**src/rtl/msi_snoop_cache_ctrl_pkg.sv**
```systemverilog
// Shared definitions for the MSI snooping cache controller: line states, FSM
// encoding and bit positions of the bus request and snoop message fields.
package msi_pkg;

    localparam logic [1:0] LS_I = 2'b00;
    localparam logic [1:0] LS_S = 2'b01;
    localparam logic [1:0] LS_M = 2'b10;

    typedef enum logic [2:0] {
        ST_IDLE   = 3'd0,
        ST_LOOKUP = 3'd1,
        ST_WB     = 3'd2,
        ST_BUS    = 3'd3,
        ST_DONE   = 3'd4
    } fsm_e;

    // Offsets inside the 3-bit opcode that sits above {addr, data} in bus_out
    localparam int BUS_RM_OFS  = 2;
    localparam int BUS_WM_OFS  = 1;
    localparam int BUS_INV_OFS = 0;

    localparam int SNP_RM  = 2;
    localparam int SNP_WM  = 1;
    localparam int SNP_INV = 0;

    localparam logic [2:0] OP_RM  = 3'b100;
    localparam logic [2:0] OP_WM  = 3'b010;
    localparam logic [2:0] OP_INV = 3'b001;

    function automatic logic [2:0] miss_op(input logic is_write);
        return is_write ? OP_WM : OP_RM;
    endfunction

endpackage

```
**src/rtl/msi_snoop_cache_ctrl_if.sv**
```systemverilog
// Bus-side signals of one cache controller: outgoing request, ack/fill,
// incoming snoop traffic and the flush (writeback) channel.
interface msi_snoop_cache_ctrl_if #(
    parameter int ADDR_W = 3,
    parameter int DATA_W = 4
);
    logic [3+ADDR_W+DATA_W-1:0] bus_out;
    logic                       bus_ack;
    logic [DATA_W-1:0]          bus_data;
    logic                       snoop_valid;
    logic [2:0]                 snoop_msg;
    logic [ADDR_W-1:0]          snoop_addr;
    logic                       flush_valid;
    logic [ADDR_W-1:0]          flush_addr;
    logic [DATA_W-1:0]          flush_data;

    modport master (
        output bus_out, flush_valid, flush_addr, flush_data,
        input  bus_ack, bus_data, snoop_valid, snoop_msg, snoop_addr
    );

    modport slave (
        input  bus_out, flush_valid, flush_addr, flush_data,
        output bus_ack, bus_data, snoop_valid, snoop_msg, snoop_addr
    );
endinterface

```
**src/rtl/msi_snoop_cache_ctrl_line_store.sv**
```systemverilog
// Direct-mapped line array {state, tag, data}: one local write port, one
// snoop state-only write port, two combinational read ports.
module msi_line_store
    import msi_pkg::*;
#(
    parameter int ADDR_W = 3,
    parameter int DATA_W = 4,
    parameter int LINES  = 2,
    localparam int IDX_W = $clog2(LINES)
) (
    input  logic              clock,
    input  logic              reset,
    input  logic              lwr_en_i,
    input  logic [IDX_W-1:0]  lwr_idx_i,
    input  logic [1:0]        lwr_state_i,
    input  logic [ADDR_W-1:0] lwr_tag_i,
    input  logic [DATA_W-1:0] lwr_data_i,
    input  logic              snp_en_i,
    input  logic [IDX_W-1:0]  snp_idx_i,
    input  logic [1:0]        snp_state_i,
    input  logic [IDX_W-1:0]  l_idx_i,
    output logic [1:0]        l_state_o,
    output logic [ADDR_W-1:0] l_tag_o,
    output logic [DATA_W-1:0] l_data_o,
    input  logic [IDX_W-1:0]  s_idx_i,
    output logic [1:0]        s_state_o,
    output logic [ADDR_W-1:0] s_tag_o,
    output logic [DATA_W-1:0] s_data_o
);
    logic [1:0]        state_q [LINES];
    logic [ADDR_W-1:0] tag_q   [LINES];
    logic [DATA_W-1:0] data_q  [LINES];

    // Local write is issued after the snoop update so a same-cycle fill overwrites it
    always_ff @(posedge clock) begin
        if (reset) begin
            for (int i = 0; i < LINES; i++) begin
                state_q[i] <= LS_I;
                tag_q[i]   <= '0;
                data_q[i]  <= '0;
            end
        end else begin
            if (snp_en_i) begin
                state_q[snp_idx_i] <= snp_state_i;
            end
            if (lwr_en_i) begin
                state_q[lwr_idx_i] <= lwr_state_i;
                tag_q[lwr_idx_i]   <= lwr_tag_i;
                data_q[lwr_idx_i]  <= lwr_data_i;
            end
        end
    end

    assign l_state_o = state_q[l_idx_i];
    assign l_tag_o   = tag_q[l_idx_i];
    assign l_data_o  = data_q[l_idx_i];
    assign s_state_o = state_q[s_idx_i];
    assign s_tag_o   = tag_q[s_idx_i];
    assign s_data_o  = data_q[s_idx_i];
endmodule

```
**src/rtl/msi_snoop_cache_ctrl.sv**
```systemverilog
// Per-CPU MSI snooping cache controller: FSM for one local op at a time,
// hit/miss and victim handling, snoop decode and flush arbitration.
module msi_snoop_cache_ctrl
    import msi_pkg::*;
#(
    parameter int ADDR_W = 3,
    parameter int DATA_W = 4,
    parameter int LINES  = 2
) (
    input  logic                  clock,
    input  logic                  reset,
    input  logic                  execute_instruction,
    input  logic                  instruction,
    input  logic [ADDR_W-1:0]     address,
    input  logic [DATA_W-1:0]     data_in,
    output logic [DATA_W-1:0]     data_out,
    output logic                  done,
    msi_snoop_cache_ctrl_if.master bus
);
    localparam int IDX_W  = $clog2(LINES);
    localparam int BUS_W  = 3 + ADDR_W + DATA_W;
    localparam int OP_LSB = ADDR_W + DATA_W;

    fsm_e              state_q, state_d;
    logic              instr_q, instr_d;
    logic [ADDR_W-1:0] addr_q, addr_d;
    logic [DATA_W-1:0] wdata_q, wdata_d;
    logic [DATA_W-1:0] data_out_q, data_out_d;
    logic              done_q, done_d;
    logic [BUS_W-1:0]  bus_out_q, bus_out_d;
    logic              flush_valid_q, flush_valid_d;
    logic [ADDR_W-1:0] flush_addr_q, flush_addr_d;
    logic [DATA_W-1:0] flush_data_q, flush_data_d;

    logic [IDX_W-1:0]  l_idx, s_idx;
    logic [1:0]        l_state, s_state, lwr_state, snp_state;
    logic [ADDR_W-1:0] l_tag, s_tag, lwr_tag;
    logic [DATA_W-1:0] l_data, s_data, lwr_data;
    logic              lwr_en, snp_en, snp_flush;
    logic              snp_match, snp_rm, snp_kill;
    logic              hit, victim_dirty, lookup_stall, pend_inv_hit;

    msi_line_store #(.ADDR_W(ADDR_W), .DATA_W(DATA_W), .LINES(LINES)) u_store (
        .clock       (clock),
        .reset       (reset),
        .lwr_en_i    (lwr_en),
        .lwr_idx_i   (l_idx),
        .lwr_state_i (lwr_state),
        .lwr_tag_i   (lwr_tag),
        .lwr_data_i  (lwr_data),
        .snp_en_i    (snp_en),
        .snp_idx_i   (s_idx),
        .snp_state_i (snp_state),
        .l_idx_i     (l_idx),
        .l_state_o   (l_state),
        .l_tag_o     (l_tag),
        .l_data_o    (l_data),
        .s_idx_i     (s_idx),
        .s_state_o   (s_state),
        .s_tag_o     (s_tag),
        .s_data_o    (s_data)
    );

    assign l_idx        = addr_q[IDX_W-1:0];
    assign s_idx        = bus.snoop_addr[IDX_W-1:0];
    assign snp_match    = bus.snoop_valid && (s_state != LS_I) && (s_tag == bus.snoop_addr);
    assign snp_rm       = bus.snoop_msg[SNP_RM];
    assign snp_kill     = bus.snoop_msg[SNP_WM] | bus.snoop_msg[SNP_INV];
    assign hit          = (l_state != LS_I) && (l_tag == addr_q);
    assign victim_dirty = !hit && (l_state == LS_M);
    // Re-evaluate next cycle if the snoop touches our line or owns the flush port
    assign lookup_stall = (snp_en && (s_idx == l_idx)) || (snp_flush && victim_dirty);
    assign pend_inv_hit = bus_out_q[OP_LSB+BUS_INV_OFS] && bus.snoop_valid && snp_kill
                          && (bus.snoop_addr == addr_q);

    // Snoop-side state change and flush request
    always_comb begin
        snp_en    = 1'b0;
        snp_state = s_state;
        snp_flush = 1'b0;
        if (snp_match && snp_kill) begin
            snp_en    = 1'b1;
            snp_state = LS_I;
            snp_flush = (s_state == LS_M);
        end else if (snp_match && snp_rm && (s_state == LS_M)) begin
            snp_en    = 1'b1;
            snp_state = LS_S;
            snp_flush = 1'b1;
        end else begin
            snp_en    = 1'b0;
        end
    end

    // Controller next state, local line writes and outputs
    always_comb begin
        state_d       = state_q;
        instr_d       = instr_q;
        addr_d        = addr_q;
        wdata_d       = wdata_q;
        data_out_d    = data_out_q;
        done_d        = done_q;
        bus_out_d     = bus_out_q;
        flush_valid_d = snp_flush;
        flush_addr_d  = flush_addr_q;
        flush_data_d  = flush_data_q;
        lwr_en        = 1'b0;
        lwr_state     = l_state;
        lwr_tag       = addr_q;
        lwr_data      = l_data;
        if (snp_flush) begin
            flush_addr_d = bus.snoop_addr;
            flush_data_d = s_data;
        end else begin
            flush_addr_d = flush_addr_q;
        end
        case (state_q)
            ST_IDLE: begin
                if (execute_instruction) begin
                    instr_d = instruction;
                    addr_d  = address;
                    wdata_d = data_in;
                    done_d  = 1'b0;
                    state_d = ST_LOOKUP;
                end else begin
                    state_d = ST_IDLE;
                end
            end
            ST_LOOKUP: begin
                if (lookup_stall) begin
                    state_d = ST_LOOKUP;
                end else if (hit && !instr_q) begin
                    data_out_d = l_data;
                    done_d     = 1'b1;
                    state_d    = ST_IDLE;
                end else if (hit && (l_state == LS_M)) begin
                    lwr_en    = 1'b1;
                    lwr_state = LS_M;
                    lwr_data  = wdata_q;
                    state_d   = ST_DONE;
                end else if (hit) begin
                    bus_out_d = {OP_INV, addr_q, {DATA_W{1'b0}}};
                    state_d   = ST_BUS;
                end else if (victim_dirty) begin
                    flush_valid_d = 1'b1;
                    flush_addr_d  = l_tag;
                    flush_data_d  = l_data;
                    lwr_en        = 1'b1;
                    lwr_state     = LS_I;
                    lwr_tag       = l_tag;
                    state_d       = ST_WB;
                end else begin
                    bus_out_d = {miss_op(instr_q), addr_q, {DATA_W{1'b0}}};
                    state_d   = ST_BUS;
                end
            end
            ST_WB: begin
                bus_out_d = {miss_op(instr_q), addr_q, {DATA_W{1'b0}}};
                state_d   = ST_BUS;
            end
            ST_BUS: begin
                if (bus.bus_ack) begin
                    bus_out_d = '0;
                    lwr_en    = 1'b1;
                    if (bus_out_q[OP_LSB+BUS_RM_OFS]) begin
                        lwr_state = LS_S;
                        lwr_data  = bus.bus_data;
                    end else begin
                        lwr_state = LS_M;
                        lwr_data  = wdata_q;
                    end
                    state_d = ST_DONE;
                end else if (pend_inv_hit) begin
                    // Our S copy was just invalidated, so the upgrade must refetch ownership
                    bus_out_d = {OP_WM, addr_q, {DATA_W{1'b0}}};
                end else begin
                    state_d = ST_BUS;
                end
            end
            ST_DONE: begin
                data_out_d = l_data;
                done_d     = 1'b1;
                state_d    = ST_IDLE;
            end
            default: begin
                state_d = ST_IDLE;
            end
        endcase
    end

    // Controller registers with synchronous reset
    always_ff @(posedge clock) begin
        if (reset) begin
            state_q       <= ST_IDLE;
            instr_q       <= 1'b0;
            addr_q        <= '0;
            wdata_q       <= '0;
            data_out_q    <= '0;
            done_q        <= 1'b1;
            bus_out_q     <= '0;
            flush_valid_q <= 1'b0;
            flush_addr_q  <= '0;
            flush_data_q  <= '0;
        end else begin
            state_q       <= state_d;
            instr_q       <= instr_d;
            addr_q        <= addr_d;
            wdata_q       <= wdata_d;
            data_out_q    <= data_out_d;
            done_q        <= done_d;
            bus_out_q     <= bus_out_d;
            flush_valid_q <= flush_valid_d;
            flush_addr_q  <= flush_addr_d;
            flush_data_q  <= flush_data_d;
        end
    end

    assign data_out        = data_out_q;
    assign done            = done_q;
    assign bus.bus_out     = bus_out_q;
    assign bus.flush_valid = flush_valid_q;
    assign bus.flush_addr  = flush_addr_q;
    assign bus.flush_data  = flush_data_q;
endmodule
```
**src/flat_wrapper.sv**
```systemverilog
// flat-port wrapper written by rule: the top's interface ports become plain ports
module msi_snoop_cache_ctrl_flat import msi_pkg::*;
#(
    parameter int ADDR_W = 3,
    parameter int DATA_W = 4,
    parameter int LINES  = 2
)
  (clock, reset, execute_instruction, instruction, address, data_in, data_out, done, bus_bus_out, bus_flush_valid, bus_flush_addr, bus_flush_data, bus_bus_ack, bus_bus_data, bus_snoop_valid, bus_snoop_msg, bus_snoop_addr);
  msi_snoop_cache_ctrl_if #(.ADDR_W(ADDR_W), .DATA_W(DATA_W)) bus_i ();
  input  logic clock;
  input  logic reset;
  input  logic execute_instruction;
  input  logic instruction;
  input  logic [ADDR_W-1:0] address;
  input  logic [DATA_W-1:0] data_in;
  output logic [DATA_W-1:0] data_out;
  output logic done;
  output wire logic [$bits(bus_i.bus_out)-1:0] bus_bus_out;
  output wire logic [$bits(bus_i.flush_valid)-1:0] bus_flush_valid;
  output wire logic [$bits(bus_i.flush_addr)-1:0] bus_flush_addr;
  output wire logic [$bits(bus_i.flush_data)-1:0] bus_flush_data;
  input wire logic [$bits(bus_i.bus_ack)-1:0] bus_bus_ack;
  input wire logic [$bits(bus_i.bus_data)-1:0] bus_bus_data;
  input wire logic [$bits(bus_i.snoop_valid)-1:0] bus_snoop_valid;
  input wire logic [$bits(bus_i.snoop_msg)-1:0] bus_snoop_msg;
  input wire logic [$bits(bus_i.snoop_addr)-1:0] bus_snoop_addr;
  assign bus_bus_out = bus_i.bus_out;
  assign bus_flush_valid = bus_i.flush_valid;
  assign bus_flush_addr = bus_i.flush_addr;
  assign bus_flush_data = bus_i.flush_data;
  assign bus_i.bus_ack = bus_bus_ack;
  assign bus_i.bus_data = bus_bus_data;
  assign bus_i.snoop_valid = bus_snoop_valid;
  assign bus_i.snoop_msg = bus_snoop_msg;
  assign bus_i.snoop_addr = bus_snoop_addr;
  msi_snoop_cache_ctrl #(.ADDR_W(ADDR_W), .DATA_W(DATA_W), .LINES(LINES)) u_core (.clock(clock), .reset(reset), .execute_instruction(execute_instruction), .instruction(instruction), .address(address), .data_in(data_in), .data_out(data_out), .done(done), .bus(bus_i));
endmodule
```
**config.mk**
```make
export PLATFORM = asap7
export DESIGN_NAME = msi_snoop_cache_ctrl_flat
export DESIGN_NICKNAME = d
export VERILOG_FILES = /design/src/rtl/msi_snoop_cache_ctrl_pkg.sv /design/src/rtl/msi_snoop_cache_ctrl_if.sv /design/src/rtl/msi_snoop_cache_ctrl_line_store.sv /design/src/rtl/msi_snoop_cache_ctrl.sv /design/src/flat_wrapper.sv
export SDC_FILE = /design/constraint.sdc
export NUM_CORES = 1
export LEC_CHECK = 0
export BUFFER_PORTS_ARGS = -buffer_cell BUFx4_ASAP7_75t_R
export CAP_MARGIN = 20
export CORE_MARGIN = 1
export CORE_UTILIZATION = 59
export CORNER = BC
export CTS_CLUSTER_SIZE = 25
export DETAILED_ROUTE_END_ITERATION = 10
export PLACE_DENSITY_LB_ADDON = 0.25
export SETUP_SLACK_MARGIN = 15.0
export SYNTH_ARGS = -nofsm -noshare
export SYNTH_HDL_FRONTEND = slang
export SYNTH_HIERARCHICAL = 1
export SYNTH_MINIMUM_KEEP_SIZE = 0
export SYNTH_SLANG_ARGS = --single-unit
```
**constraint.sdc**
```tcl
# times in ps, capacitances in fF
create_clock -name clock -period 420 [get_ports clock]
set_input_delay 63 -clock clock [delete_from_list [all_inputs] [get_ports clock]]
set_output_delay 63 -clock clock [all_outputs]
set_load 2 [all_outputs]
```
**asap7_excerpts/config.mk**
```make
# From asap7/config.mk (excerpt)
# A value set with ?= is a default, which the design's own settings replace.
export DONT_USE_CELLS          = *x1p*_ASAP7* *xp*_ASAP7*
export DONT_USE_CELLS          += SDF* ICG*
export IO_PLACER_H             ?= M4
export IO_PLACER_V             ?= M5
export PLACE_DENSITY ?= 0.60
export MIN_ROUTING_LAYER       ?= M2
export MIN_CLK_ROUTING_LAYER   ?= M4
export MAX_ROUTING_LAYER       ?= M7
```
**asap7_excerpts/tech.lef**
```lef
# From asap7/lef/asap7_tech_1x_201209.lef (excerpt)
LAYER M2
  TYPE ROUTING ;
  DIRECTION HORIZONTAL ;
  WIDTH 0.018 ;
  PITCH 0.045 0.036 ;
END M2
LAYER M3
  TYPE ROUTING ;
  DIRECTION VERTICAL ;
  PITCH 0.036 ;
  WIDTH 0.018 ;
END M3
LAYER M4
  TYPE ROUTING ;
  DIRECTION HORIZONTAL ;
  PITCH 0.048 ;
  WIDTH 0.024 ;
END M4
LAYER M5
  TYPE ROUTING ;
  DIRECTION VERTICAL ;
  PITCH 0.048 ;
  WIDTH 0.024 ;
END M5
LAYER M6
  TYPE ROUTING ;
  DIRECTION HORIZONTAL ;
  PITCH 0.064 ;
  WIDTH 0.032 ;
END M6
LAYER M7
  TYPE ROUTING ;
  DIRECTION VERTICAL ;
  PITCH 0.064 ;
  WIDTH 0.032 ;
  TYPE ROUTING ;
  DIRECTION VERTICAL ;
END M7
# From asap7/lef/asap7sc7p5t_28_R_1x_220121a.lef (excerpt)
SITE asap7sc7p5t
  CLASS CORE ;
  SIZE 0.054 BY 0.270 ;
END asap7sc7p5t
```
**asap7_excerpts/setRC.tcl**
```tcl
# From asap7/setRC.tcl (excerpt)
# kohm/um and fF/um, for estimates until the routed wires are extracted.
set_layer_rc -layer M2 -resistance 4.62311E-02 -capacitance 1.84542E-01
set_layer_rc -layer M3 -resistance 3.63251E-02 -capacitance 1.53955E-01
set_layer_rc -layer M4 -resistance 2.03083E-02 -capacitance 1.89434E-01
set_layer_rc -layer M5 -resistance 1.93005E-02 -capacitance 1.71593E-01
set_layer_rc -layer M6 -resistance 1.18619E-02 -capacitance 1.76146E-01
set_layer_rc -layer M7 -resistance 1.25311E-02 -capacitance 1.47030E-01
set_wire_rc -signal -resistance 3.23151E-02 -capacitance 1.73323E-01
set_wire_rc -clock -resistance 5.13971E-02 -capacitance 1.44549E-01
```
**asap7_excerpts/cells.lib**
```liberty
/* Parts of the Liberty data used for synthesis and timing (excerpt, values as in the source).
   Cells: for some kinds of gate, the type with the most total area after synthesis of run 1. It
   also covers part of the worst setup path after synthesis of run 1. Some of that path's arcs have
   their delay table, in full. Of an arc's conditions, only those that set its delay on the path are
   kept. Further tables are examples, with their first few index points only. All files have the
   units and conditions of the first. Everything else is left out. */
/* asap7/lib/NLDM/asap7sc7p5t_AO_RVT_FF_nldm_211120.lib.gz */
library (asap7sc7p5t_AO_RVT_FF_nldm_211120) {
  delay_model : table_lookup;
  capacitive_load_unit (1,ff);
  leakage_power_unit : "1pW";
  time_unit : "1ps";
  voltage_unit : "1V";
  nom_temperature : 0;
  nom_voltage : 0.77;
  operating_conditions (PVT_0P77V_0C) {
    process : 1;
    temperature : 0;
    voltage : 0.77;
  }
  lu_table_template (delay_template_7x7_x1) {
    variable_1 : input_net_transition;
    variable_2 : total_output_net_capacitance;
  }
  cell (AO21x1_ASAP7_75t_R) {
    area : 0.08748;
    leakage_power () {
      value : 82.0151;
    }
    pin (Y) {
      direction : output;
      function : "(A1 * A2) + (B)";
      timing () {
        related_pin : "A2";
        timing_sense : positive_unate;
        timing_type : combinational;
        cell_fall (delay_template_7x7_x1) {
          index_1 ("5, 10, 20, 40, 80, 160, 320");
          index_2 ("0.72, 1.44, 2.88, 5.76, 11.52, 23.04, 46.08");
          values ( \
            "13.5205, 15.6911, 19.4653, 26.3651, 39.7711, 66.3741, 119.53", \
            "14.8948, 17.0571, 20.8193, 27.7271, 41.1169, 67.7302, 120.902", \
            "17.4909, 19.6835, 23.4778, 30.3877, 43.7983, 70.4115, 123.585", \
            "21.1703, 23.4258, 27.2584, 34.3194, 47.8001, 74.4034, 127.569", \
            "26.5069, 28.8672, 32.8303, 39.9146, 53.4545, 80.2446, 133.423", \
            "34.1768, 36.7735, 40.9373, 48.097, 61.5962, 88.3598, 141.811", \
            "45.7735, 48.6897, 53.2838, 60.7222, 74.4077, 100.927, 154.238" \
          );
        }
      }
    }
    pin (A1) {
      direction : input;
      capacitance : 0.620008;
    }
    pin (A2) {
      direction : input;
      capacitance : 0.634173;
    }
    pin (B) {
      direction : input;
      capacitance : 0.634463;
    }
  }
}
/* asap7/lib/NLDM/asap7sc7p5t_OA_RVT_FF_nldm_211120.lib.gz */
library (asap7sc7p5t_OA_RVT_FF_nldm_211120) {
  lu_table_template (delay_template_7x7_x1) {
    variable_1 : input_net_transition;
    variable_2 : total_output_net_capacitance;
  }
  cell (OA211x2_ASAP7_75t_R) {
    area : 0.11664;
    leakage_power () {
      value : 109.87;
    }
    pin (Y) {
      direction : output;
      function : "(A1 * B * C) + (A2 * B * C)";
      timing () {
        related_pin : "B";
        timing_sense : positive_unate;
        timing_type : combinational;
        when : "(A1 * A2 * C)";
        cell_fall (delay_template_7x7_x1) {
          index_1 ("5, 10, 20, 40, 80, 160, 320");
          index_2 ("1.44, 2.88, 5.76, 11.52, 23.04, 46.08, 92.16");
          values ( \
            "25.5709, 28.4498, 33.0229, 40.6906, 54.6497, 81.6411, 135.344", \
            "27.1545, 30.0301, 34.6137, 42.2793, 56.2518, 83.2508, 136.919", \
            "30.2822, 33.1619, 37.7473, 45.4664, 59.4371, 86.4662, 140.152", \
            "37.2423, 40.0897, 44.6696, 52.339, 66.1468, 93.1346, 146.809", \
            "48.6831, 51.7503, 56.5542, 64.3494, 78.3568, 105.297, 158.872", \
            "65.2794, 68.6959, 73.9071, 82.1731, 96.3258, 123.216, 176.919", \
            "90.0987, 93.9446, 99.7867, 108.586, 123.282, 150.49, 204.032" \
          );
        }
      }
    }
    pin (A1) {
      direction : input;
      capacitance : 0.541166;
    }
    pin (A2) {
      direction : input;
      capacitance : 0.570419;
    }
    pin (B) {
      direction : input;
      capacitance : 0.437017;
    }
    pin (C) {
      direction : input;
      capacitance : 0.447261;
    }
  }
}
/* asap7/lib/NLDM/asap7sc7p5t_SIMPLE_RVT_FF_nldm_211120.lib.gz */
library (asap7sc7p5t_SIMPLE_RVT_FF_nldm_250407) {
  cell (NAND2x1_ASAP7_75t_R) {
    area : 0.08748;
    cell_leakage_power : 73.0228;
    leakage_power () {
      value : 73.0228;
    }
    pin (Y) {
      direction : output;
      function : "(!A) + (!B)";
    }
    pin (A) {
      direction : input;
      capacitance : 1.07898;
    }
    pin (B) {
      direction : input;
      capacitance : 1.08055;
    }
  }
}
/* asap7/lib/NLDM/asap7sc7p5t_SEQ_RVT_FF_nldm_220123.lib */
library (asap7sc7p5t_SEQ_RVT_FF_nldm_220123) {
  power_lut_template (passive_power_template_7x1) {
    variable_1 : input_transition_time;
  }
  cell (DFFHQNx1_ASAP7_75t_R) {
    area : 0.2916;
    leakage_power () {
      value : 150.698;
    }
    pin (QN) {
      direction : output;
      function : "IQN";
    }
    pin (CLK) {
      direction : input;
      capacitance : 0.52201;
      internal_power () {
        when : "(!D * !QN)";
        fall_power (passive_power_template_7x1) {
          index_1 ("5, 10");
          values ( \
            "0.729938, 0.724046" \
          );
        }
      }
    }
    pin (D) {
      direction : input;
      capacitance : 0.62135;
    }
    ff (IQN,IQNN) {
      clocked_on : "CLK";
      next_state : "!D";
    }
  }
}
```
# ---- Use of the excerpt's cells after synthesis of run 1
# cell count area_um2
set synth_cells_by_type {}
lappend synth_cells_by_type {DFFHQNx1 48 13.997}
lappend synth_cells_by_type {OA211x2 37 4.316}
lappend synth_cells_by_type {AO21x1 38 3.324}
lappend synth_cells_by_type {NAND2x1 33 2.887}
lappend synth_cells_by_type {{other types (37)} 231 21.476}
lappend synth_cells_by_type {{all cells} 387 46.000}

# ---- Slew, load and delay along the worst setup path after synthesis of run 1
# OpenSTA, ideal clock, no wires.
dict set report synth_launch {
  kind {register to register}
  launch_clock_arrival_ps 0.0
}
# cell arc edge_in_out input_slew_ps fanout output_load_fF cell_delay_ps t_out_ps
set synth_arcs {}
lappend synth_arcs {DFFHQNx1 CLK->QN rise->fall 0.0 4 3.89 43.2 43.2}
lappend synth_arcs {INVx1 A->Y fall->rise 29.5 5 4.41 23.1 66.2}
lappend synth_arcs {BUFx2 A->Y rise->rise 31.9 9 9.32 30.6 96.8}
lappend synth_arcs {BUFx3 A->Y rise->rise 30.8 10 6.92 23.4 120.2}
lappend synth_arcs {OA21x2 A2->Y rise->rise 17.4 3 2.12 19.8 140.0}
lappend synth_arcs {XNOR2x2 B->Y rise->fall 10.7 2 2.01 26.9 167.0}
lappend synth_arcs {OR3x2 B->Y fall->fall 10.3 6 4.56 30.7 197.7}
lappend synth_arcs {OA21x2 A1->Y fall->fall 18.1 4 2.74 22.1 219.7}
lappend synth_arcs {OA211x2 B->Y fall->fall 11.4 4 3.04 30.7 250.5}
lappend synth_arcs {AO21x1 A2->Y fall->fall 15.4 3 3.27 23.2 273.6}
lappend synth_arcs {INVx3 A->Y fall->rise 19.1 9 5.47 12.4 286.0}
lappend synth_arcs {BUFx3 A->Y rise->rise 15.5 10 5.37 18.8 304.8}
lappend synth_arcs {OA211x2 A1->Y rise->rise 14.0 1 0.63 20.3 325.1}
lappend synth_arcs {AO21x1 B->Y rise->rise 7.8 1 0.62 10.9 336.0}
dict set report synth_capture {
  t_arrival_ps 336.0
  required_time_ps 404.9
  slack_ps 68.9
}

==> results of run 1 <==
==> sequential cells by signal, summed over array words and instances (netlist names) <==
name,cells
u_core/addr_q,3
u_core/bus.bus_out,6
u_core/bus.flush_addr,3
u_core/bus.flush_data,4
u_core/bus.flush_valid,1
u_core/data_out,4
u_core/done,1
u_core/instr_q,1
u_core/state_q,3
u_core/u_store/data_q,8
u_core/u_store/state_q,4
u_core/u_store/tag_q,6
u_core/wdata_q,4
==> through the flow <==
step	area [um2]	total power, mW
floorplan	46.1	0.631
global placement	50.0	0.686
finish	51.0	0.809
global route	51.0	0.831
detailed placement	50.0	0.689
CTS	51.0	0.805
==> cells in the mapped netlist, drive strengths merged (4+ instances only) <==
cell type,n
NAND2,34
AND4,10
BUF,25
AND5,11
OAI21,4
OA21,33
AO21,39
DFFHQN,48
AND3,8
OR3,10
AO32,7
NOR2,8
AND2,13
OA31,4
OA211,37
OR4,8
XNOR2,8
INV,62
==> critical path, delay by kind of cell, from the launching register on <==
kind	cells	cell delay, ps
compound gates	4	91
xor+xnor	1	28
buf+inv	1	47
flops	1	54
simple gates	5	131
==> layer usage <==
layer  share of wire  up-vias  GRT usage
M2              0.37     1939      0.249
M4              0.13       17     0.0287
M1                 -     1410          -
M3              0.48      261      0.204
M5             0.017        0     0.0210
M7                 0        -          0
M6                 0        0          0
==> report_power, final <==
part	total, mW	switching, mW	internal, mW
sequential	0.259	0.0253	0.233
clock	0.122	0.0577	0.0643
combinational	0.429	0.228	0.200
==> final cells by class <==
| cell class | instances | area, um2 |
|---|---|---|
| Fill cell | 411 | 25.0 |
| Tap cell | 64 | 1.87 |
| Multi-Input combinational cell | 251 | 26.8 |
| Sequential cell | 48 | 14.0 |
| Clock buffer | 7 | 1.04 |
| Inverter | 62 | 2.78 |
| Tie cell | 4 | 0.175 |
| Timing Repair Buffer | 43 | 4.36 |
==> kinds of logic after synthesis <==
family | count (synthesis) | synth area share
xor+xnor | 10 | 0.0352
other cells | 1 | 0.000951
buf+inv | 87 | 0.112
simple gates | 109 | 0.232
flops | 48 | 0.304
compound gates | 132 | 0.316
==> worst max-delay path by stage <==
stage / endpoint / cells after the start
final: u_core/u_store/state_q[0][1]$_DFFE_PP_ / 11
after floorplan: u_core/u_store/tag_q[1][1]$_SDFFCE_PN0P_ / 13
after global placement: u_core/u_store/data_q[1][1]$_SDFFCE_PN0P_ / 11
after CTS: u_core/u_store/state_q[1][1]$_DFFE_PP_ / 11
after detailed placement: u_core/u_store/data_q[1][3]$_SDFFCE_PN0P_ / 11
after global routing: u_core/u_store/state_q[0][0]$_DFFE_PP_ / 10
==> cells in the final DEF, fill, tap and decap left out, types with 2 or more instances in the layout <==
cell       n
INVx1     59
DFFHQNx1  48
BUFx4     41
AO21x1    38
OA211x2   37
OA21x2    33
NAND2x1   33
AND2x2    13
AND5x1    11
OR3x1      9
AND3x1     8
NOR2x1     8
XNOR2x2    7
AO32x1     7
AND4x1     7
OR4x1      6
BUFx2      5
OAI21x1    4
TIELOx1    4
OA31x2     4
AND4x2     3
NAND3x1    3
OR4x2      2
AOI22x1    2
XOR2x2     2
AOI211x1   2
AOI21x1    2
BUFx3      2
INVx3      2
==> summary.md, run 1 <==
| Metric | Value |
|---|---|
| Post-Syn Area per Cell | `0.119 um2` |
| Synth unique cells | `41` |
| Arr. time, crit path | `397 ps` |
| Hold/Removal Path Class | `flip-flop to flip-flop` |
| Routed vias | `3627` |
| Placement Setup Slack | `around 63 ps` |
| Kind of start point of the critical path | `flip-flop` |
| Core footprint | `approximately 76 um2` |
| Slowest stage delay, CP | `about 54 ps` |
| Gpl congestion | `~0.59` |
| Grt total ovfl | `0` |
| CTS tree | `done` |
| Yosys warning count | `34` |
| Area Growth Syn to Fin | `10.9%` |
| Synth Cell Area | `roughly 46 um2` |
| Number of diodes | `0` |
| Synthesis-stage register bit count | `48` |
| M2 wire length | `about 360 um` |
| Post-route ant nets | `0` |
| Die Wd | `about 11 um` |
| Initial Utilization | `0.605` |
| Via density | `between 7 and 8` |
| Worst-path clk slew | `33 ps` |
| Share of cells above drive strength 1 | `0.386` |
| Die height | `around 11 um` |
| CTS root buf | `BUFx2` |
| Layout Utilization | `0.671` |
| CP max stage cell | `DFFHQNx1` |
| Fin crit period | `roughly 350 ps` |
| Static Leak | `35.4 nW` |
| Final Hold Vio Count | `0` |
| Global Route Usage Sum | `0.104` |
| First-pass GRT wire length | `around 1500 um` |
| Post-CTS Setup Inserts | `0` |
| Worst R2R Start | `u_core/addr_q[0]$_SDFFE_PP0P_` |
| Post-CTS sizing | `0` |
| Cell taking the most area after synthesis | `DFFHQNx1` |
| Crit path from | `u_core/addr_q[0]$_SDFFE_PP0P_` |
| TritonCTS Sinks | `48` |
| CTS Buffer Depth | `2` |
| Share of the synthesized area in the top cell type | `0.304` |
| DRC viols | `0` |
| Routed M3 length | `approximately 460 um` |
| DR WL/cell | `2.03 um` |
| Reg2reg setup slack | `65 ps` |
| Worst reg2reg endpoint | `u_core/u_store/state_q[0][1]$_DFFE_PP_` |
| Worst VDD drop | `between 4 and 5 mV` |
| Reg2reg path depth | `11` |
| CP endpoint kind | `flip-flop` |
| Max Cap Violations | `0` |
| # rows | `32` |
| H-Tree Depth | `2` |
| Hold path depth | `1` |
| Num CTS Buffers | `5` |
| Setup violators final | `0` |
| Ys flop type | `DFFHQNx1` |
| Status | `finished, final reports clean` |
| Final Net Count | `438` |
| Dpl hpwl | `about 730 um` |
| Num ports | `46` |
| Routed M4 length | `130 um` |
| Worst path cell trace | `INVx1 -> NAND2x1 -> OA21x2 -> XNOR2x2 -> OR3x2 -> AND5x1 -> AO21x2 -> OR5x1 -> AO32x1 -> OR4x1 -> OA31x2` |
| Placed cell count | `472` |
| Clock Latency Late Sink | `42 ps` |
| Final setup TNS | `0 ps` |
| Power Density | `between 15000 and 20000 mW/mm2` |
| Mapped Cells | `roughly 390` |
| CTS Hold Buffers Added | `0` |
| Initial DRC Count | `approximately 100` |
| Worst relative slew slack | `0.652` |
| PortBufs | `41` |
| Worst clock skew | `3.57 ps` |
| Worst Hold Margin | `~43 ps` |
| Total wire length | `approximately 1000 um` |
| CP Max Fanout | `17` |
| Die ar. | `between 100 and 150 um2` |
| Area contributors post-synth | `DFFHQNx1, OA211x2, OA21x2` |
| CP Class | `flip-flop to flip-flop` |
| Hold Crit Start | `u_core/bus.bus_out[8]$_SDFFE_PP0P_` |
| Setup WS post-layout | `between 60 and 70 ps` |
| Largest net degree at the start of global routing | `27` |
| Max-slew violations | `0` |
| Post-synth ARST share | `0` |
| Final Cycle Share | `0.844` |
| Crit path required time | `~460 ps` |
| DRT Pass-1 Iters | `4` |
| Least-Margin Pin Slew | `about 110 ps` |
| Hold Path Sink | `u_core/bus.bus_out[8]$_SDFFE_PP0P_` |
| Finished Layout Cells | `roughly 480` |
| Vias in the first global route | `roughly 3200` |
| Sequential share of the synthesized area | `0.304` |
| Fmax | `~2.8 GHz` |
| RSZ-0062 raised after global routing | `no` |
(Power assumes the default switching activity.)
==> run 2, diff against run 1 <==
--- a/config.mk
+++ b/config.mk
@@ -5,10 +5,11 @@
 export SDC_FILE = /design/constraint.sdc
 export NUM_CORES = 1
 export LEC_CHECK = 0
+export ABC_AREA = 1
 export BUFFER_PORTS_ARGS = -buffer_cell BUFx4_ASAP7_75t_R
 export CAP_MARGIN = 20
 export CORE_MARGIN = 1
-export CORE_UTILIZATION = 59
+export CORE_UTILIZATION = 54
 export CORNER = BC
 export CTS_CLUSTER_SIZE = 25
 export DETAILED_ROUTE_END_ITERATION = 10
==> constraint.sdc (replaced) <==
# times in ps, capacitances in fF
create_clock -name clock -period 280 [get_ports clock]
set_input_delay 42 -clock clock [delete_from_list [all_inputs] [get_ports clock]]
set_output_delay 42 -clock clock [all_outputs]
set_load 2 [all_outputs]
==> run 2 against run 1 <==
Effect of this change:
- maximum frequency increased by 26%
- largest power group unchanged
- die area increased by 17%
- synthesized area increased by 11%
- first-iteration DRC count decreased by 41%
- final cell count increased by 25%
- highest routed layer unchanged
- register-to-register slack got worse by 68 ps
- the flow now finishes with violations (setup timing)
==> summary.md, run 2 <==
| Metric | Value |
|---|---|
| Slowest stage delay, CP | `53 ps (about the same)` |
| Share of cells above drive strength 1 | `0.357 (-0.0283)` |
| Synth unique cells | `31 (-24%)` |
| Grt total ovfl | `0 (unchanged)` |
| Worst R2R Start | `u_core/addr_q[0]$_SDFFE_PP0P_` |
| Core footprint | `91.3 um2 (+20%)` |
| Num CTS Buffers | `5 (unchanged)` |
| Initial Utilization | `0.559 (-0.0462)` |
| Cell taking the most area after synthesis | `DFFHQNx1` |
| Initial DRC Count | `58 (-41%)` |
| Setup WS post-layout | `-2.15 ps (-67.5 ps)` |
| Fmax | `3.54 GHz (+26%)` |
| CP Max Fanout | `8 (-9)` |
| Via density | `6.48 (-14%)` |
| Worst reg2reg endpoint | `u_core/u_store/tag_q[0][0]$_SDFFCE_PN0P_` |
| Synth cell count leaders | `INVx1, NOR2x1, DFFHQNx1` |
| CP bufs+invs | `3 (+2)` |
| Number of diodes | `0 (unchanged)` |
| Worst VDD drop | `4.34 mV (+6.3%)` |
| Worst path cell trace | `INVx4 -> NOR2x1 -> AO21x1 -> XOR2x2 -> NAND2x2 -> NOR2x2 -> NAND2x2 -> OAI21x1 -> INVx1 -> AO32x2 -> NAND2x2 -> NOR2x2 -> BUFx3 -> AO22x2` |
| Post-route ant nets | `0 (unchanged)` |
| Synthesis-stage register bit count | `48 (unchanged)` |
| Hold/Removal Path Class | `primary input to flip-flop` |
| Post-synth ARST share | `0 (unchanged)` |
| Mapped Cells | `441 (+14%)` |
| Fin crit period | `282 ps (-72.5 ps)` |
| Reg2reg path depth | `14 (+3)` |
| Die height | `11.7 um (+8.2%)` |
| Most frequent CP cell | `NAND2x2` |
| Ys flop type | `DFFHQNx1` |
| Final Net Count | `551 (+26%)` |
| Worst relative slew slack | `0.651 (about the same)` |
| Power Density | `12500 mW/mm2 (-21%)` |
| Cell area after layout | `64.0 um2 (+25%)` |
| Hold Path Sink | `u_core/addr_q[0]$_SDFFE_PP0P_` |
| Reg2reg setup slack | `-2 ps (-68 ps)` |
| DP Area | `59.6 um2 (+19%)` |
| Final Cycle Share | `1.01 (+0.163)` |
| Area contributors post-synth | `DFFHQNx1, NOR2x1, AOI21x1` |
| Post-Syn Area per Cell | `0.116 um2 (-2.6%)` |
| TritonCTS Sinks | `48 (unchanged)` |
| Arr. time, crit path | `326 ps (-71 ps)` |
| DRC viols | `0 (unchanged)` |
| CP Depth | `14 (+3)` |
| CP max stage cell | `DFFHQNx2` |
| Largest register FFs | `8 (unchanged)` |
| CTS Hold Buffers Added | `0 (unchanged)` |
| Synth Cell Area | `51.0 um2 (+11%)` |
| Yosys warning count | `34 (unchanged)` |
| PortBufs | `41 (unchanged)` |
| Global Route Usage Sum | `0.0950 (-0.00861)` |
| Crit path required time | `324 ps (-139 ps)` |
| CP Class | `flip-flop to flip-flop` |
| Final Hold Vio Count | `0 (unchanged)` |
| Worst clock skew | `5.02 ps (+1.45 ps)` |
| Sequential share of the synthesized area | `0.274 (-0.0300)` |
| Top reg by flops | `u_core/u_store/data_q` |
| Least-Margin Pin Slew | `112 ps (+0.124 ps)` |
| H-Tree Depth | `2 (unchanged)` |
| CP top delay family | `compound AO/OA/AOI/OAI gates` |
| CTS Buffer Depth | `2 (unchanged)` |
| Max-slew violations | `0 (unchanged)` |
| Routed vias | `3884 (+7.1%)` |
| Commonest cells after routing, fill and taps aside | `INVx1, NOR2x1, DFFHQNx1, BUFx3, BUFx4` |
| Failing checks | `setup timing` |
| Commonest non-fill, non-tap cell in the layout | `INVx1` |
| Num ports | `46 (unchanged)` |
| Worst Hold Margin | `20.5 ps (-22.4 ps)` |
| Clock Latency Late Sink | `44 ps (+2 ps)` |
| Most frequent cell after synthesis | `INVx1` |
| Total wire length | `1060 um (+9.5%)` |
| Hold Crit Start | `address[0]` |
| Dpl hpwl | `816 um (+11%)` |
| Die ar. | `137 um2 (+17%)` |
| Kind of start point of the critical path | `flip-flop` |
| Layout Utilization | `0.700 (+0.0294)` |
| DRT Pass-1 Iters | `4 (unchanged)` |
| Die Wd | `11.7 um (+8.2%)` |
| Worst-path clk slew | `37 ps (+5 ps)` |
| # rows | `35 (+9.4%)` |
| Static Leak | `45.3 nW (+28%)` |
| Hold path depth | `2 (+1)` |
| Total design power | `798 uW (-1.3%)` |
| Status | `finished with violations` |
| Gpl congestion | `0.587 (-0.64%)` |
| Area Growth Syn to Fin | `25.4%` |
| Max Cap Violations | `0 (unchanged)` |
| CTS root buf | `BUFx2` |
| Vias in the first global route | `3740 (+17%)` |
| CTS tree | `done` |
| RSZ-0062 raised after global routing | `yes` |
| Setup violators final | `10 (+10)` |
| DR WL/cell | `1.78 um (-12%)` |
| Largest net degree at the start of global routing | `27 (unchanged)` |
| Fillers | `464 (+13%)` |
| CP endpoint kind | `flip-flop` |
| First-pass GRT wire length | `1700 um (+11%)` |
| Share of the synthesized area in the top cell type | `0.274 (-0.0300)` |
| Placement Setup Slack | `-4.97 ps (-67.7 ps)` |
## run 2: timing repair
action,4_1_cts,5_1_grt
pin swaps,28,17
gates resized for setup,18,19
setup buffers,8,8
setup endpoints to repair,38,39
## run 2: area by class of cell
cell class	count	area, um2	share of cell area
clock inverter	2	0.190	0.00296
timing repair buffer	96	9.75	0.152
sequential	48	14.0	0.219
multi-input combinational	296	33.4	0.523
inverter	77	3.56	0.0556
tap	70	2.04	0.0319
clock buffer	6	0.802	0.0125
tie	4	0.175	0.00273
## run 2: worst max-delay path by stage
stage / startpoint / endpoint / slack, ps
2_1_floorplan: u_core/addr_q[0]$_SDFFE_PP0P_ / u_core/u_store/state_q[1][0]$_DFFE_PP_ / -58
5_1_grt: u_core/addr_q[0]$_SDFFE_PP0P_ / u_core/u_store/data_q[1][3]$_SDFFCE_PN0P_ / -10
6_report: u_core/addr_q[0]$_SDFFE_PP0P_ / u_core/u_store/tag_q[0][0]$_SDFFCE_PN0P_ / -2
3_5_place_dp: bus_snoop_addr[0] / u_core/u_store/state_q[0][1]$_DFFE_PP_ / -5
4_1_cts: u_core/addr_q[0]$_SDFFE_PP0P_ / u_core/u_store/data_q[0][2]$_SDFFCE_PN0P_ / 2
3_3_place_gp: bus_snoop_addr[0] / u_core/u_store/tag_q[1][0]$_SDFFCE_PN0P_ / -2
## run 2: metal layers
metal / up-vias / global-route usage / wire, um
M3: 184 / 0.208 / 576
M5: 0 / 0.0177 / 23
M2: 2086 / 0.207 / 382
M7: - / 0 / 0
M6: 0 / 0 / 0
M4: 27 / 0.0238 / 82
M1: 1587 / - / -
## run 2: power by group
part           switching [mW]  internal [mW]
combinational           0.182          0.138
sequential             0.0189          0.286
clock                  0.0953         0.0783
## run 2: metrics by stage
| stage | std cells | TNS (ps) |
|---|---|---|
| after floorplan | 444 | -995 |
| after global placement | 575 | -8.39 |
| after detailed placement | 575 | -61.3 |
| after CTS | 591 | 0 |
| after global routing | 599 | -182 |
| final | 599 | -17.5 |
## run 2: cell families (layout without fill, tap and decap cells)
group           after synthesis  count (layout)  synth area share
xor+xnor                     12              12            0.0386
flops                        48              48             0.274
buf+inv                      96             181            0.0989
other cells                   1               4          0.000857
compound gates              130             130             0.285
simple gates                154             154             0.302
==> run 3, diff against run 2 <==
--- a/config.mk
+++ b/config.mk
@@ -9,7 +9,7 @@
 export BUFFER_PORTS_ARGS = -buffer_cell BUFx4_ASAP7_75t_R
 export CAP_MARGIN = 20
 export CORE_MARGIN = 1
-export CORE_UTILIZATION = 54
+export CORE_UTILIZATION = 59
 export CORNER = BC
 export CTS_CLUSTER_SIZE = 25
 export DETAILED_ROUTE_END_ITERATION = 10
==> constraint.sdc (replaced) <==
# times in ps, capacitances in fF
create_clock -name clock -period 285 [get_ports clock]
set_input_delay 42.75 -clock clock [delete_from_list [all_inputs] [get_ports clock]]
set_output_delay 42.75 -clock clock [all_outputs]
set_load 2 [all_outputs]
==> run 3 against run 2 <==
Effect of this change:
- the run now ends clean
- maximum frequency fell by 0.90%
- via count down 1.0%
- worst hold slack better by 1.6 ps
- die area fell by 7.1%
- critical path depth stayed put
- first-iteration DRC count grew 110%
==> summary.md, run 3 (synthesis results as in run 2) <==
| Metric | Value |
|---|---|
| Status | `finished, final reports clean` |
| Total wire length | `1010 um (-4.8%)` |
| Worst clock skew | `5.08 ps (+0.0609 ps)` |
| Worst R2R Start | `u_core/addr_q[0]$_SDFFE_PP0P_` |
| # rows | `34 (-2.9%)` |
| RSZ-0062 raised after global routing | `yes` |
| CTS root buf | `BUFx2` |
| Reg2reg path depth | `14 (unchanged)` |
| Final Hold Vio Count | `0 (unchanged)` |
| Grt total ovfl | `0 (unchanged)` |
| Fmax | `3.51 GHz (-0.90%)` |
| Worst-path clk slew | `36 ps (-2 ps)` |
| Worst relative slew slack | `0.669 (+0.0174)` |
| Worst VDD drop | `5.24 mV (+21%)` |
| DRT Pass-1 Iters | `4 (unchanged)` |
| Max-slew violations | `0 (unchanged)` |
| Core footprint | `84.8 um2 (-7.2%)` |
| Final Net Count | `534 (-3.1%)` |
| Initial DRC Count | `119 (+110%)` |
| Worst path cell trace | `INVx3 -> BUFx6f -> NOR2x1 -> AO21x1 -> INVx1 -> NOR2x1 -> INVx2 -> NOR2x1 -> AOI21x1 -> AO32x2 -> NAND2x2 -> NOR2x2 -> BUFx3 -> AO22x1` |
| CP max stage cell | `DFFHQNx2` |
| Clock Latency Late Sink | `43 ps (about the same)` |
| Power Density | `12700 mW/mm2 (+2.1%)` |
| Gpl congestion | `0.591 (+0.80%)` |
| Global Route Usage Sum | `0.102 (+0.00738)` |
| Routed M3 length | `517 um (-10%)` |
| M2 wire length | `373 um (-2.4%)` |
| Arr. time, crit path | `318 ps (-8 ps)` |
| CP endpoint kind | `flip-flop` |
| Max Cap Violations | `0 (unchanged)` |
| Area Growth Syn to Fin | `21.7%` |
| Fin crit period | `285 ps (+2.56 ps)` |
| Multi-input gate area | `33.3 um2 (-0.48%)` |
| DRC viols | `0 (unchanged)` |
| Share of cells above drive strength 1 | `0.324 (-0.0331)` |
| Initial Utilization | `0.602 (+0.0433)` |
| H-Tree Depth | `2 (unchanged)` |
| Hold Path Sink | `u_core/addr_q[1]$_SDFFE_PP0P_` |
| First-pass GRT wire length | `1670 um (-2.1%)` |
| Static Leak | `42.8 nW (-5.5%)` |
| Number of diodes | `0 (unchanged)` |
| Register area | `14.0 um2 (unchanged)` |
| Routed vias | `3844 (-1.0%)` |
| CTS Buffer Depth | `2 (unchanged)` |
| Top reg by flops | `u_core/u_store/data_q` |
| Most frequent CP cell | `NOR2x1` |
| Setup violators final | `0 (-10)` |
| Setup WS post-layout | `0.282 ps (+2.44 ps)` |
| Hold path depth | `2 (unchanged)` |
| CP Class | `flip-flop to flip-flop` |
| Fillers | `454 (-2.2%)` |
| Uppermost routed layer | `M5` |
| DP Area | `58.6 um2 (-1.8%)` |
| Vias in the first global route | `3700 (-1.1%)` |
| Dpl hpwl | `809 um (-0.96%)` |
| Crit path required time | `319 ps (-5 ps)` |
| Cell area after layout | `62.1 um2 (-3.0%)` |
| Die Wd | `11.3 um (-3.6%)` |
| Slowest stage delay, CP | `51 ps (-2 ps)` |
| Hold Crit Start | `address[1]` |
| Routed M4 length | `93 um (+13%)` |
| Kind of start point of the critical path | `flip-flop` |
| Commonest cells after routing, fill and taps aside | `INVx1, NOR2x1, DFFHQNx1, BUFx4, NAND2x1` |
| Reg2reg setup slack | `0.3 ps (+2 ps)` |
| Largest register FFs | `8 (unchanged)` |
| PortBufs | `41 (unchanged)` |
| DR WL/cell | `1.75 um (-1.7%)` |
| Die height | `11.3 um (-3.6%)` |
| Num ports | `46 (unchanged)` |
| Hold/Removal Path Class | `primary input to flip-flop` |
| Placement Setup Slack | `-3.64 ps (+1.33 ps)` |
| CTS tree | `done` |
| Die ar. | `128 um2 (-7.1%)` |
| CTS Hold Buffers Added | `0 (unchanged)` |
| Commonest non-fill, non-tap cell in the layout | `INVx1` |
| Num CTS Buffers | `5 (unchanged)` |
| TritonCTS Sinks | `48 (unchanged)` |
| Least-Margin Pin Slew | `106 ps (-5.58 ps)` |
| Final Cycle Share | `0.999 (-0.00868)` |
| Largest net degree at the start of global routing | `27 (unchanged)` |
| CP Max Fanout | `16 (+8)` |
| Post-route ant nets | `0 (unchanged)` |
| Worst reg2reg endpoint | `u_core/u_store/data_q[0][1]$_SDFFCE_PN0P_` |
| Via density | `6.63 (+2.2%)` |
## run 3: stage by stage
stage          hold slack, ps  setup TNS [ps]  std cells   util  power, mW
6_report                 22.1               0        580  0.732      0.791
2_1_floorplan            45.7            -820        444      -      0.519
3_5_place_dp             43.3           -15.1        563  0.691      0.574
3_3_place_gp             42.5               0        563  0.691      0.572
4_1_cts                  22.4               0        579  0.721      0.777
5_1_grt                  20.6           -99.8        580  0.732      0.812
## run 3: worst max path at each step
stage                                  startpoint                                   endpoint  slack, ps  cells past startpoint
CTS                 u_core/addr_q[0]$_SDFFE_PP0P_     u_core/u_store/state_q[0][1]$_DFFE_PP_          6                     14
detailed placement              bus_snoop_addr[0]     u_core/u_store/state_q[0][1]$_DFFE_PP_         -4                     13
floorplan           u_core/addr_q[0]$_SDFFE_PP0P_     u_core/u_store/state_q[1][0]$_DFFE_PP_        -53                     16
global route        u_core/addr_q[0]$_SDFFE_PP0P_   u_core/u_store/tag_q[1][1]$_SDFFCE_PN0P_         -7                     12
global placement                bus_snoop_addr[0]     u_core/u_store/state_q[0][1]$_DFFE_PP_          2                     13
finish              u_core/addr_q[0]$_SDFFE_PP0P_  u_core/u_store/data_q[0][1]$_SDFFCE_PN0P_        0.3                     14
## run 3: power by group
group	switching (mW)	internal, mW	total (mW)
sequential	0.0180	0.281	0.299
combinational	0.174	0.131	0.305
clock	0.0902	0.0971	0.187
total	0.282	0.509	0.791
## run 3: area by class of cell
type	instances	share of cell area
clock buffers	7	0.0167
clock inverters	1	0.00117
inverters	77	0.0566
multi-input cells	296	0.536
flip-flops and latches	48	0.226
well taps	68	0.0319
tie cells	4	0.00282
repair buffers	79	0.129
## run 3: layer usage
metal | GRT usage | vias to the layer above
M3 | 0.220 | 229
M7 | 0 | -
M4 | 0.0262 | 35
M5 | 0.0218 | 0
M2 | 0.227 | 2027
M1 | - | 1553
M6 | 0 | 0
## run 3: worst max-delay path, delay by kind of cell, from the launching register on
family                 cells  cell delay (ps)
AO/OA/AOI/OAI              4               79
buffers and inverters      5               73
flip-flops                 1               51
AND/OR/NAND/NOR            5               64
## run 3: repair_timing
action	in CTS	in global routing
setup buffers	8	1
endpoints found under the setup margin	36	31
pin swaps	18	10
endpoints found under the hold margin	0	0
gates resized for setup	16	10
